[src/rtl/dmgplus_rom_arbiter.sv]
// Cartridge read-path arbiter for the splash generator (port 0) and CPU reader (port 1).
// Round-robin grant, setup / strobe / hold bus sequencing at clk_8m.
module dmgplus_rom_arbiter #(
    parameter int unsigned SETUP_CYC = 1,
    parameter int unsigned RD_CYC    = 3,
    parameter int unsigned HOLD_CYC  = 1
) (
    input  logic        clk_8m,
    input  logic        rst,
    input  logic        p0_en,
    input  logic [15:0] p0_addr,
    input  logic        p0_rd,
    output logic        p0_bsy,
    output logic [7:0]  p0_data,
    input  logic [15:0] p1_addr,
    input  logic        p1_rd,
    output logic        p1_bsy,
    output logic [7:0]  p1_data,
    output logic [15:0] cart_addr,
    output logic        cart_rd_n,
    output logic        cart_cs_n,
    input  logic [7:0]  cart_data
);

    typedef enum logic [1:0] {
        IDLE,
        SETUP,
        STROBE,
        HOLD
    } state_t;

    localparam int unsigned MAX_AB = (SETUP_CYC > RD_CYC) ? SETUP_CYC : RD_CYC;
    localparam int unsigned MAXC   = (MAX_AB > HOLD_CYC) ? MAX_AB : HOLD_CYC;
    localparam int unsigned CW     = (MAXC > 1) ? $clog2(MAXC) : 1;

    localparam logic [CW-1:0] SETUP_LAST = CW'(SETUP_CYC - 1);
    localparam logic [CW-1:0] RD_LAST    = CW'(RD_CYC - 1);
    localparam logic [CW-1:0] HOLD_LAST  = CW'(HOLD_CYC - 1);

    state_t        state_q;
    logic [CW-1:0] cnt_q;
    logic          pend0_q;
    logic          pend1_q;
    logic [15:0]   addr0_q;
    logic [15:0]   addr1_q;
    logic          owner_q;
    logic          last_grant_q;
    logic [15:0]   cart_addr_q;
    logic          cart_rd_n_q;
    logic          cart_cs_n_q;
    logic [7:0]    p0_data_q;
    logic [7:0]    p1_data_q;

    logic          cap0;
    logic          cap1;
    logic          grant1_d;
    logic [15:0]   grant_addr_d;

    // Request capture qualifiers and the round-robin pick for the next grant.
    always_comb begin
        cap0         = p0_rd & p0_en & ~pend0_q;
        cap1         = p1_rd & ~pend1_q;
        grant1_d     = pend1_q & (~pend0_q | ~last_grant_q);
        grant_addr_d = grant1_d ? addr1_q : addr0_q;
    end

    // Request capture, bus sequencing FSM and read-data return.
    always_ff @(posedge clk_8m) begin
        if (rst) begin
            state_q      <= IDLE;
            cnt_q        <= '0;
            pend0_q      <= 1'b0;
            pend1_q      <= 1'b0;
            addr0_q      <= '0;
            addr1_q      <= '0;
            owner_q      <= 1'b0;
            last_grant_q <= 1'b1;
            cart_addr_q  <= '0;
            cart_rd_n_q  <= 1'b1;
            cart_cs_n_q  <= 1'b1;
            p0_data_q    <= '0;
            p1_data_q    <= '0;
        end else begin
            if (cap0) begin
                pend0_q <= 1'b1;
                addr0_q <= p0_addr;
            end
            if (cap1) begin
                pend1_q <= 1'b1;
                addr1_q <= p1_addr;
            end
            unique case (state_q)
                IDLE: begin
                    if (pend0_q | pend1_q) begin
                        owner_q      <= grant1_d;
                        last_grant_q <= grant1_d;
                        cart_addr_q  <= grant_addr_d;
                        cart_cs_n_q  <= ~(grant_addr_d[15:13] == 3'b101);
                        cnt_q        <= '0;
                        state_q      <= SETUP;
                    end
                end
                SETUP: begin
                    if (cnt_q == SETUP_LAST) begin
                        cart_rd_n_q <= 1'b0;
                        cnt_q       <= '0;
                        state_q     <= STROBE;
                    end else begin
                        cnt_q <= cnt_q + CW'(1);
                    end
                end
                STROBE: begin
                    if (cnt_q == RD_LAST) begin
                        cart_rd_n_q <= 1'b1;
                        cart_cs_n_q <= 1'b1;
                        if (owner_q) begin
                            p1_data_q <= cart_data;
                            pend1_q   <= 1'b0;
                        end else begin
                            p0_data_q <= cart_data;
                            pend0_q   <= 1'b0;
                        end
                        cnt_q   <= '0;
                        state_q <= HOLD;
                    end else begin
                        cnt_q <= cnt_q + CW'(1);
                    end
                end
                HOLD: begin
                    if (cnt_q == HOLD_LAST) begin
                        cnt_q   <= '0;
                        state_q <= IDLE;
                    end else begin
                        cnt_q <= cnt_q + CW'(1);
                    end
                end
                default: begin
                    state_q <= IDLE;
                end
            endcase
        end
    end

    assign p0_bsy    = p0_rd | pend0_q;
    assign p1_bsy    = p1_rd | pend1_q;
    assign p0_data   = p0_data_q;
    assign p1_data   = p1_data_q;
    assign cart_addr = cart_addr_q;
    assign cart_rd_n = cart_rd_n_q;
    assign cart_cs_n = cart_cs_n_q;

endmodule
[config.mk]
export PLATFORM = ihp-sg13g2
export DESIGN_NAME = dmgplus_rom_arbiter
export DESIGN_NICKNAME = d
export VERILOG_FILES = /design/src/rtl/dmgplus_rom_arbiter.sv
export SDC_FILE = /design/constraint.sdc
export NUM_CORES = 1
export LEC_CHECK = 0
export ABC_AREA = 0
export BUFFER_PORTS_ARGS = -buffer_cell sg13g2_buf_1
export CORE_MARGIN = 25
export CORE_UTILIZATION = 50
export CTS_CLUSTER_DIAMETER = 150
export DETAILED_ROUTE_END_ITERATION = 8
export GPL_ROUTABILITY_DRIVEN = 0
export PLACE_DENSITY = 0.76
export SLEW_MARGIN = 40
export SYNTH_ARGS = -nofsm -noshare
export SYNTH_HDL_FRONTEND = slang
export SYNTH_SLANG_ARGS = --single-unit
[constraint.sdc]
create_clock -name clk_8m -period 2.3 [get_ports clk_8m]
set_input_delay 0.115 -clock clk_8m [delete_from_list [all_inputs] [get_ports clk_8m]]
set_output_delay 0.115 -clock clk_8m [all_outputs]
set_load 0.02 [all_outputs]
==> impl_metrics.yaml, run 1 <==
routing:
  first_pass_iters: 4
  top_layer: "Metal4"
  drcViolationCount: 0
  avgRoutedWirePerCell_um: 23.1
  ant_nets: 0
  dr_wl_metal3_mm: 5.77
  wl_metal4_um: 290
  drt-metal2-wl_mm: 7.78
  drt-initial-drc-count: 146
  num_vias: 3209
  vias_per_cell: 5.37
  wl_mm: 13.8
clock_network:
  h-tree-depth: 4
  clock-sinks: 74
  clkSlewWorstSetupHoldPaths_ns: 0.03
  cts_buffer_depth: 2
  ctsResizeCount: 0
  clk_latency_ns: 0.33
  hold_buffers: 43
  cts_buffers: 17
  clockRootBuffer: "buf_4"
  cts_setup_buffers: 0
  cts_tree: "built"
grt:
  grt_pass1_wl_mm: 21.5
  grt_antenna_before_repair: 0
  grt.overflow.total: 0
  grt_pass1_vias: 3277
  grt_max_degree: 17
  grtUsageTotal: 0.0735
yosys:
  ys_top_cells_by_area: "dfrbpq_1, a21oi_1, nand2_1"
  synth_compound_area_frac: 0.194
  syn_area_um2: 6290
  synth_mux_area_frac: 0
  synth_top_area_share: 0.576
  ys.flop_type: "dfrbpq_1"
  synth.most_common_cell: "nand2_1"
  synth-xor-area-share: 0.00231
  yosysUniqueCellTypes: 28
  synth_seq_area_share: 0.576
  syn_avg_cell_area_um2: 17.0
  synthSimpleGateAreaFrac: 0.177
  synth_comb_area_leader: "compound AO/OA/AOI/OAI gates"
  synthTopCellsByCount: "nand2_1, dfrbpq_1, a21oi_1"
  synth_top_area_cell: "dfrbpq_1"
  yosys_register_bits: 74
  synthCells: 369
  yosys_warnings: 1
job:
  max_cap_violations: 0
run_status:
  status: "finished, violations left"
  violations: "max-fanout violations"
timing:
  max_slew_margin: 0.875
  fmax_ghz: 0.732
  finalCritPeriodShare: 0.594
  fin_tns_setup_ns: 0
  max_slew.worst_pin.slew_ns: 0.313
  setup_viol_count_final: 0
  holdWs_ns: 0.103
  report.final.slew_viol_count: 0
  rsz0062_at_grt: "false"
  hold_violations: 0
  finalClockSkew_ns: 0.00447
  drv_fanout: 1
  layout_min_cycle_time_ns: 1.37
  worst_slack_ns: 0.934
critical_path:
  end_kind: "register"
  crit_path_max_fanout: 8
  crit_arrival_ns: 1.58
  crit_required_ns: 2.51
  path_common_cell: "buf_1"
  ff2ff_setup_slack_ns: 0.93
  worst_setup_path_start_kind: "register"
  critPathKind: "reg -> reg"
  path_cells: "nor2_2 -> nor2b_1 -> buf_1 -> buf_1 -> o21ai_1 -> a21oi_1"
  cp_slowest_cell: "nor2b_1"
  worst_path_largest_cell_delay_ns: 0.29
  reg2reg_depth: 6
final_layout:
  seqCellArea_um2: 3630
  nets: 639
  nFillCells: 605
  antennaDiodeCount: 0
  multiInputGateArea_um2: 2350
  drive_above_1_share: 0.0401
  area_delta_synth_final_pct: 35.3
pwr:
  ir_drop_mv: 6.86
  leakage_uw: 0.277
  p_per_area_nw_per_um2: 402
  finalPower_uw: 3420
hold_path:
  whs_path_depth: 3
  hold_class: "in -> reg"
placed_design:
  port_buffers: 80
  hpwl_mm: 10.5
  place_ws_ns: 0.972
floorplan:
  fp.dieH_um: 162
  core_area_um2: 12200
  nWellTaps: 0
  dieWidth_um: 162
  rows: 29
  pin_count: 81
  initial_core_util: 0.515
  die_area_um2: 26300
-- final cells by class --
type,count,area share
multi-input cells,264,0.276
inverters,2,0.00128
clock buffers,17,0.0461
flip-flops and latches,74,0.426
repair buffers,161,0.183
clock inverters,6,0.00384
tie cells,74,0.0631
-- layout by cell type (no fill, tap or decap), drive strengths merged --
cell	synthesis	routed
or2	4	4
tiehi	1	74
and3	1	1
nand3	9	9
nand3b	2	2
dfrbpq	74	74
nor2b	6	6
o21ai	39	39
dlygate4sd3	0	43
a21oi	70	70
nand2b	14	14
a21o	18	18
nand2	86	86
and2	1	1
xnor2	1	1
nor4	3	3
nand4	1	1
nor2	6	6
nor3	3	3
inv	2	8
buf	28	135
-- stage by stage --
step | std cells | utilization | cell area (um^2)
2_1_floorplan | 442 | - | 6820
3_3_place_gp | 532 | 0.605 | 7380
3_5_place_dp | 532 | 0.605 | 7380
4_1_cts | 598 | 0.697 | 8510
5_1_grt | 598 | 0.697 | 8510
6_report | 598 | 0.697 | 8510
-- worst max-delay path: cells and delay by family (launching register included) --
family	cells	cell delay (ns)
AO/OA/AOI/OAI	2	0.15
buffers and inverters	2	0.42
flip-flops	1	0.26
AND/OR/NAND/NOR	2	0.42
-- logic make-up after synthesis --
group / after synthesis
flops: 74
simple gates: 136
other cells: 1
xor+xnor: 1
buf+inv: 30
compound gates: 127
-- state kept, by name, summed over array words and instances, names as in the netlist --
signal        count
addr0_q          16
addr1_q          16
cart_addr        16
p0_data           8
p1_data           8
cnt_q             2
state_q           2
cart_cs_n         1
cart_rd_n         1
last_grant_q      1
owner_q           1
pend0_q           1
pend1_q           1
-- power by group --
group	total [uW]	switching (uW)	internal, uW
combinational	533	311	222
sequential	2000	71.2	1930
clock	882	351	532
-- final timing paths --
check,endpoint,start
setup / recovery,cart_addr[10],state_q[1]
setup reg to reg,cart_addr[10],state_q[1]
hold / removal,pend1_q,p1_rd
hold reg to reg,p1_data[3],p1_data[3]
-- per-layer routing --
layer   track usage  vias up
Metal5            0        -
Metal4            0        0
Metal3        0.111       61
Metal2        0.192     1449
Metal1            -     1699
(Power assumes the default switching activity.)
==> run 2, diff against run 1 <==
==> constraint.sdc (replaced) <==
create_clock -name clk_8m -period 1.41 [get_ports clk_8m]
set_input_delay 0.0705 -clock clk_8m [delete_from_list [all_inputs] [get_ports clk_8m]]
set_output_delay 0.0705 -clock clk_8m [all_outputs]
set_load 0.02 [all_outputs]
==> run 2 against run 1 <==
  * Non-clock buffer count grew 3
  * Worst setup slack worse by 0.72 ns
  * The flow still finishes with violations (max-fanout violations)
  * Clock skew shrank 0.00096 ns
  * Combinational power up 67%
  * Final area grew 0.49%
  * Critical path type unchanged
  * Die area is the same
  * Largest power group unchanged
  * Routed wire length shrank 2.5%
  * Critical endpoint is now cart_addr[7]
  * Clock power rose by 61%
==> impl_metrics.yaml, run 2 (same netlist as run 1, synthesis figures left out) <==
routing:
  first_pass_iters: 4
  vias_per_cell: 5.23
  num_vias: 3145
  drt-initial-drc-count: 197
  wl_mm: 13.5
  avgRoutedWirePerCell_um: 22.5
  drcViolationCount: 0
  ant_nets: 0
pwr:
  switching_power_uw: 1180
  pwr-share-comb: 0.159
  leakage_uw: 0.283
  finalPower_uw: 5590
  pwr-share-clk: 0.254
  p_seq_frac: 0.587
  ir_drop_mv: 7.20
  p_per_area_nw_per_um2: 654
  intPower_uw: 4410
  swShare: 0.211
timing:
  rsz0062_at_grt: "false"
  finalCritPeriodShare: 0.849
  layout_min_cycle_time_ns: 1.20
  hold_violations: 0
  report.final.slew_viol_count: 0
  finalClockSkew_ns: 0.00351
  setup_viol_count_final: 0
  fin_tns_setup_ns: 0
  max_slew.worst_pin.slew_ns: 0.324
  drv_fanout: 1
  max_slew_margin: 0.871
  fmax_ghz: 0.836
clock_network:
  cts_setup_buffers: 0
  h-tree-depth: 4
  cts_buffer_depth: 2
  cts_tree: "built"
  hold_buffers: 43
  clk_latency_ns: 0.33
  ctsResizeCount: 0
  cts_buffers: 17
  clkSlewWorstSetupHoldPaths_ns: 0.03
  clockRootBuffer: "buf_4"
  clock-sinks: 74
critical_path:
  ff2ff_setup_slack_ns: 0.21
  crit_arrival_ns: 1.40
  reg2reg_depth: 6
  crit_path_max_fanout: 8
  worst_setup_path_start_kind: "register"
  end_kind: "register"
  reg2reg_from: "state_q[1]"
  crit_required_ns: 1.62
  critPathKind: "reg -> reg"
  r2r_end: "cart_addr[7]"
hold_path:
  hp-start: "p1_rd"
  holdPathEnd: "addr1_q[7]"
  hold_class: "in -> reg"
  whs_path_depth: 4
floorplan:
  rows: 29
  core_area_um2: 12200
  nWellTaps: 0
  initial_core_util: 0.515
  fp.dieH_um: 162
  die_area_um2: 26300
  pin_count: 81
  dieWidth_um: 162
run_status:
  status: "finished, violations left"
  violations: "max-fanout violations"
final_layout:
  nets: 642
  layout_commonest_cell: "buf_1"
  area_delta_synth_final_pct: 35.9
  mostFrequentLayoutCells: "buf_1, nand2_1, dfrbpq_1, tiehi, a21oi_1"
  antennaDiodeCount: 0
  drive_above_1_share: 0.0449
placed_design:
  port_buffers: 80
  hpwl_mm: 10.3
grt:
  grtUsageTotal: 0.0729
  grt_pass1_wl_mm: 21.5
  grt_pass1_vias: 3269
  grt.overflow.total: 0
  grt_max_degree: 17
  grt_antenna_before_repair: 0
job:
  max_cap_violations: 0
==> run 2: changes by cell type in the layout (fill, tap and decap cells not counted), sizes merged <==
cell and delta:
buf +3
==> run 2: area by class of cell <==
| cell class | instances | area, um^2 |
|---|---|---|
| fill | 561 | 3660 |
| tie | 74 | 537 |
| sequential | 74 | 3630 |
| clock inverter | 6 | 32.7 |
| inverter | 2 | 10.9 |
| multi-input combinational | 264 | 2350 |
| timing repair buffer | 164 | 1600 |
| clock buffer | 17 | 392 |
==> run 2: how the worst max path moves through the flow <==
stage                    start            to  depth (start not counted)
CTS                 state_q[1]  cart_addr[9]                          6
global placement    state_q[1]  cart_addr[6]                          6
finish              state_q[1]  cart_addr[7]                          6
detailed placement  state_q[1]  cart_addr[7]                          6
floorplan           state_q[1]    p0_data[7]                          6
global route        state_q[1]  cart_addr[9]                          6
==> run 2: power groups by stage <==
stage                     Sequential [uW]  Combinational (uW)  Clock (uW)
after floorplan                      3330                 580           0
after global placement               3300                 786           0
after detailed placement             3310                 806           0
after CTS                            3280                 887        1440
after global routing                 3300                 983        1530
final                                3280                 891        1420
==> run 2: per-layer routing <==
layer   GRT usage  vias up  share of wire  wire, um
Metal1          -     1695              -         -
Metal2      0.192     1395           0.56      7510
Metal3      0.106       55           0.41      5490
Metal4    0.00415        0          0.036       490
Metal5          0        -              0         0
==> run 2: critical path, stage by stage (launching register included) <==
cell and delay (ns):
dfrbpq_1 0.25, nor2_2 0.15, nor2b_1 0.23, buf_8 0.13, buf_1 0.15, o21ai_1 0.08
a21oi_1 0.07
==> run 2: through the flow <==
| stage | cell area [um^2] | util | hold WS, ns | setup slack (ns) | instances |
|---|---|---|---|---|---|
| after global routing | 8550 | 0.700 | 0.0367 | 0.108 | 601 |
| after floorplan | 6820 | - | 0.174 | 0.473 | 442 |
| final | 8550 | 0.700 | 0.0614 | 0.213 | 601 |
| after CTS | 8550 | 0.700 | 0.0488 | 0.228 | 601 |
| after detailed placement | 7420 | 0.608 | 0.241 | 0.245 | 535 |
| after global placement | 7420 | 0.608 | 0.236 | 0.316 | 535 |
==> run 3, diff against run 2 <==
--- a/config.mk
+++ b/config.mk
@@ -8,11 +8,11 @@
 export ABC_AREA = 0
 export BUFFER_PORTS_ARGS = -buffer_cell sg13g2_buf_1
 export CORE_MARGIN = 25
-export CORE_UTILIZATION = 50
+export CORE_UTILIZATION = 49
 export CTS_CLUSTER_DIAMETER = 150
 export DETAILED_ROUTE_END_ITERATION = 8
 export GPL_ROUTABILITY_DRIVEN = 0
-export PLACE_DENSITY = 0.76
+export PLACE_DENSITY = 0.77
 export SLEW_MARGIN = 40
 export SYNTH_ARGS = -nofsm -noshare
 export SYNTH_HDL_FRONTEND = slang
==> constraint.sdc (replaced) <==
create_clock -name clk_8m -period 1.05 [get_ports clk_8m]
set_input_delay 0.0525 -clock clk_8m [delete_from_list [all_inputs] [get_ports clk_8m]]
set_output_delay 0.0525 -clock clk_8m [all_outputs]
set_load 0.02 [all_outputs]
==> run 3 against run 2 <==
  * The run still ends with max-fanout violations unresolved
  * Final area rose by 2.1%
  * Via count grew 5.1%
  * Global-route usage increased by 0.31 points
  * Utilization rose by 0.53 points
  * Combinational power increased by 45%
  * Total power grew 36%
  * Sequential power is 34% higher
  * Sequential cell count did not move
  * Largest cell class unchanged
  * Clock skew up 0.0034 ns
  * Critical endpoint is now cnt_q[0]
==> impl_metrics.yaml, run 3 (same netlist as run 1, synthesis figures left out) <==
run_status:
  status: "finished, violations left"
  violations: "max-fanout violations"
clock_network:
  h-tree-depth: 4
  clockRootBuffer: "buf_4"
  clock-sinks: 74
  clk_latency_ns: 0.34
  clkSlewWorstSetupHoldPaths_ns: 0.03
  cts_tree: "built"
  cts_buffer_depth: 2
  cts_buffers: 17
timing:
  holdWs_ns: 0.0546
  hold_violations: 0
  setup_viol_count_final: 0
  max_slew.worst_pin.slew_ns: 0.262
  fin_tns_setup_ns: 0
  rsz0062_at_grt: "true"
  layout_min_cycle_time_ns: 0.986
  finalClockSkew_ns: 0.00689
  report.final.slew_viol_count: 0
  fmax_ghz: 1.01
  drv_fanout: 1
  worst_slack_ns: 0.0641
  finalCritPeriodShare: 0.939
  max_slew_margin: 0.896
critical_path:
  cp-endpoint: "cnt_q[0]"
  worst_setup_path_start_kind: "register"
  critPathKind: "reg -> reg"
  crit_arrival_ns: 1.20
  worst_path_largest_cell_delay_ns: 0.27
  ff2ff_setup_slack_ns: 0.06
  crit_path_max_fanout: 6
  path_cells: "buf_1 -> nor4_1 -> nand2b_1 -> o21ai_1 -> nor2_1"
  reg2reg_depth: 5
  crit_required_ns: 1.26
  worst-path-buf-inv: 1
  reg2reg_from: "state_q[0]"
  end_kind: "register"
  critPathLaunch: "state_q[0]"
  cp_slowest_cell: "nor4_1"
  cp_num_cells: 5
  r2r_end: "cnt_q[0]"
  cp_top_family: "simple AND/OR/NAND/NOR gates"
pwr:
  p_per_area_nw_per_um2: 873
  finalPower_uw: 7620
  ir_drop_mv: 11.0
  leakage_uw: 0.285
placed_design:
  place_inst: 540
  place_ws_ns: 0.0447
  port_buffers: 80
  hpwl_mm: 10.7
routing:
  ant_nets: 0
  first_pass_iters: 4
  wl_metal4_um: 556
  drt-metal2-wl_mm: 8.17
  vias_per_cell: 5.43
  num_vias: 3306
  dr_wl_metal3_mm: 5.59
  drt-initial-drc-count: 178
  drcViolationCount: 0
  avgRoutedWirePerCell_um: 23.5
  wl_mm: 14.3
  top_layer: "Metal4"
grt:
  grtUsageTotal: 0.0760
  grt.overflow.total: 0
  grt_antenna_before_repair: 0
  grt_pass1_vias: 3302
  grt_max_degree: 17
  grt_pass1_wl_mm: 22.3
floorplan:
  rows: 29
  dieWidth_um: 163
  initial_core_util: 0.509
  pin_count: 81
  nWellTaps: 0
  die_area_um2: 26700
  fp.dieH_um: 163
  core_area_um2: 12400
final_layout:
  nets: 650
  mostFrequentLayoutCells: "buf_1, nand2_1, tiehi"
  antennaDiodeCount: 0
  nFillCells: 566
  layout_commonest_cell: "buf_1"
  area_delta_synth_final_pct: 38.7
  fin_cells: 609
  drive_above_1_share: 0.0805
hold_path:
  hold_class: "in -> reg"
job:
  max_cap_violations: 0
run 3: power breakdown:
group          internal [uW]  switching [uW]  total [uW]
Clock                   1170             766        1930
Combinational            587             704        1290
Sequential              4240             158        4400
run 3: final cells by class:
type / count / area [um^2] / area share
clock buffers: 17 / 392 / 0.0449
repair buffers: 172 / 1770 / 0.202
clock inverters: 6 / 32.7 / 0.00374
flip-flops and latches: 74 / 3630 / 0.416
inverters: 2 / 10.9 / 0.00125
multi-input cells: 264 / 2360 / 0.271
tie cells: 74 / 537 / 0.0616
run 3: worst min path at each step:
| stage | from | to | slack, ns | cells after the start |
|---|---|---|---|---|
| floorplan | p0_addr[10] | addr0_q[10] | 0.16 | 2 |
| global placement | p0_addr[4] | addr0_q[4] | 0.22 | 3 |
| detailed placement | p0_addr[1] | addr0_q[1] | 0.22 | 3 |
| CTS | p1_rd | addr1_q[7] | 0.04 | 4 |
| global route | p1_rd | addr1_q[7] | 0.04 | 4 |
| finish | p1_rd | addr1_q[7] | 0.05 | 4 |
run 3: what timing repair did:
action,4_1_cts,5_1_grt
endpoints found under the hold margin,50,0
endpoints found under the setup margin,0,24
gates resized for setup,0,9
setup buffers,0,3
hold buffers,43,0
run 3: stage by stage:
step / cell area, um^2 / utilization
after floorplan: 6820 / -
after global placement: 7550 / 0.611
after detailed placement: 7550 / 0.611
after CTS: 8680 / 0.702
after global routing: 8730 / 0.706
final: 8730 / 0.706
run 3: worst reg2reg max path: cells and delay by family, from the launching register on:
kind | cells | stage delay, ns
simple gates | 3 | 0.45
buf+inv | 1 | 0.14
flops | 1 | 0.22
compound gates | 1 | 0.05
run 3: layer usage:
metal,global-route usage,vias to the layer above
Metal2,0.206,1493
Metal5,0,-
Metal4,0.00172,0
Metal3,0.108,106
Metal1,-,1707
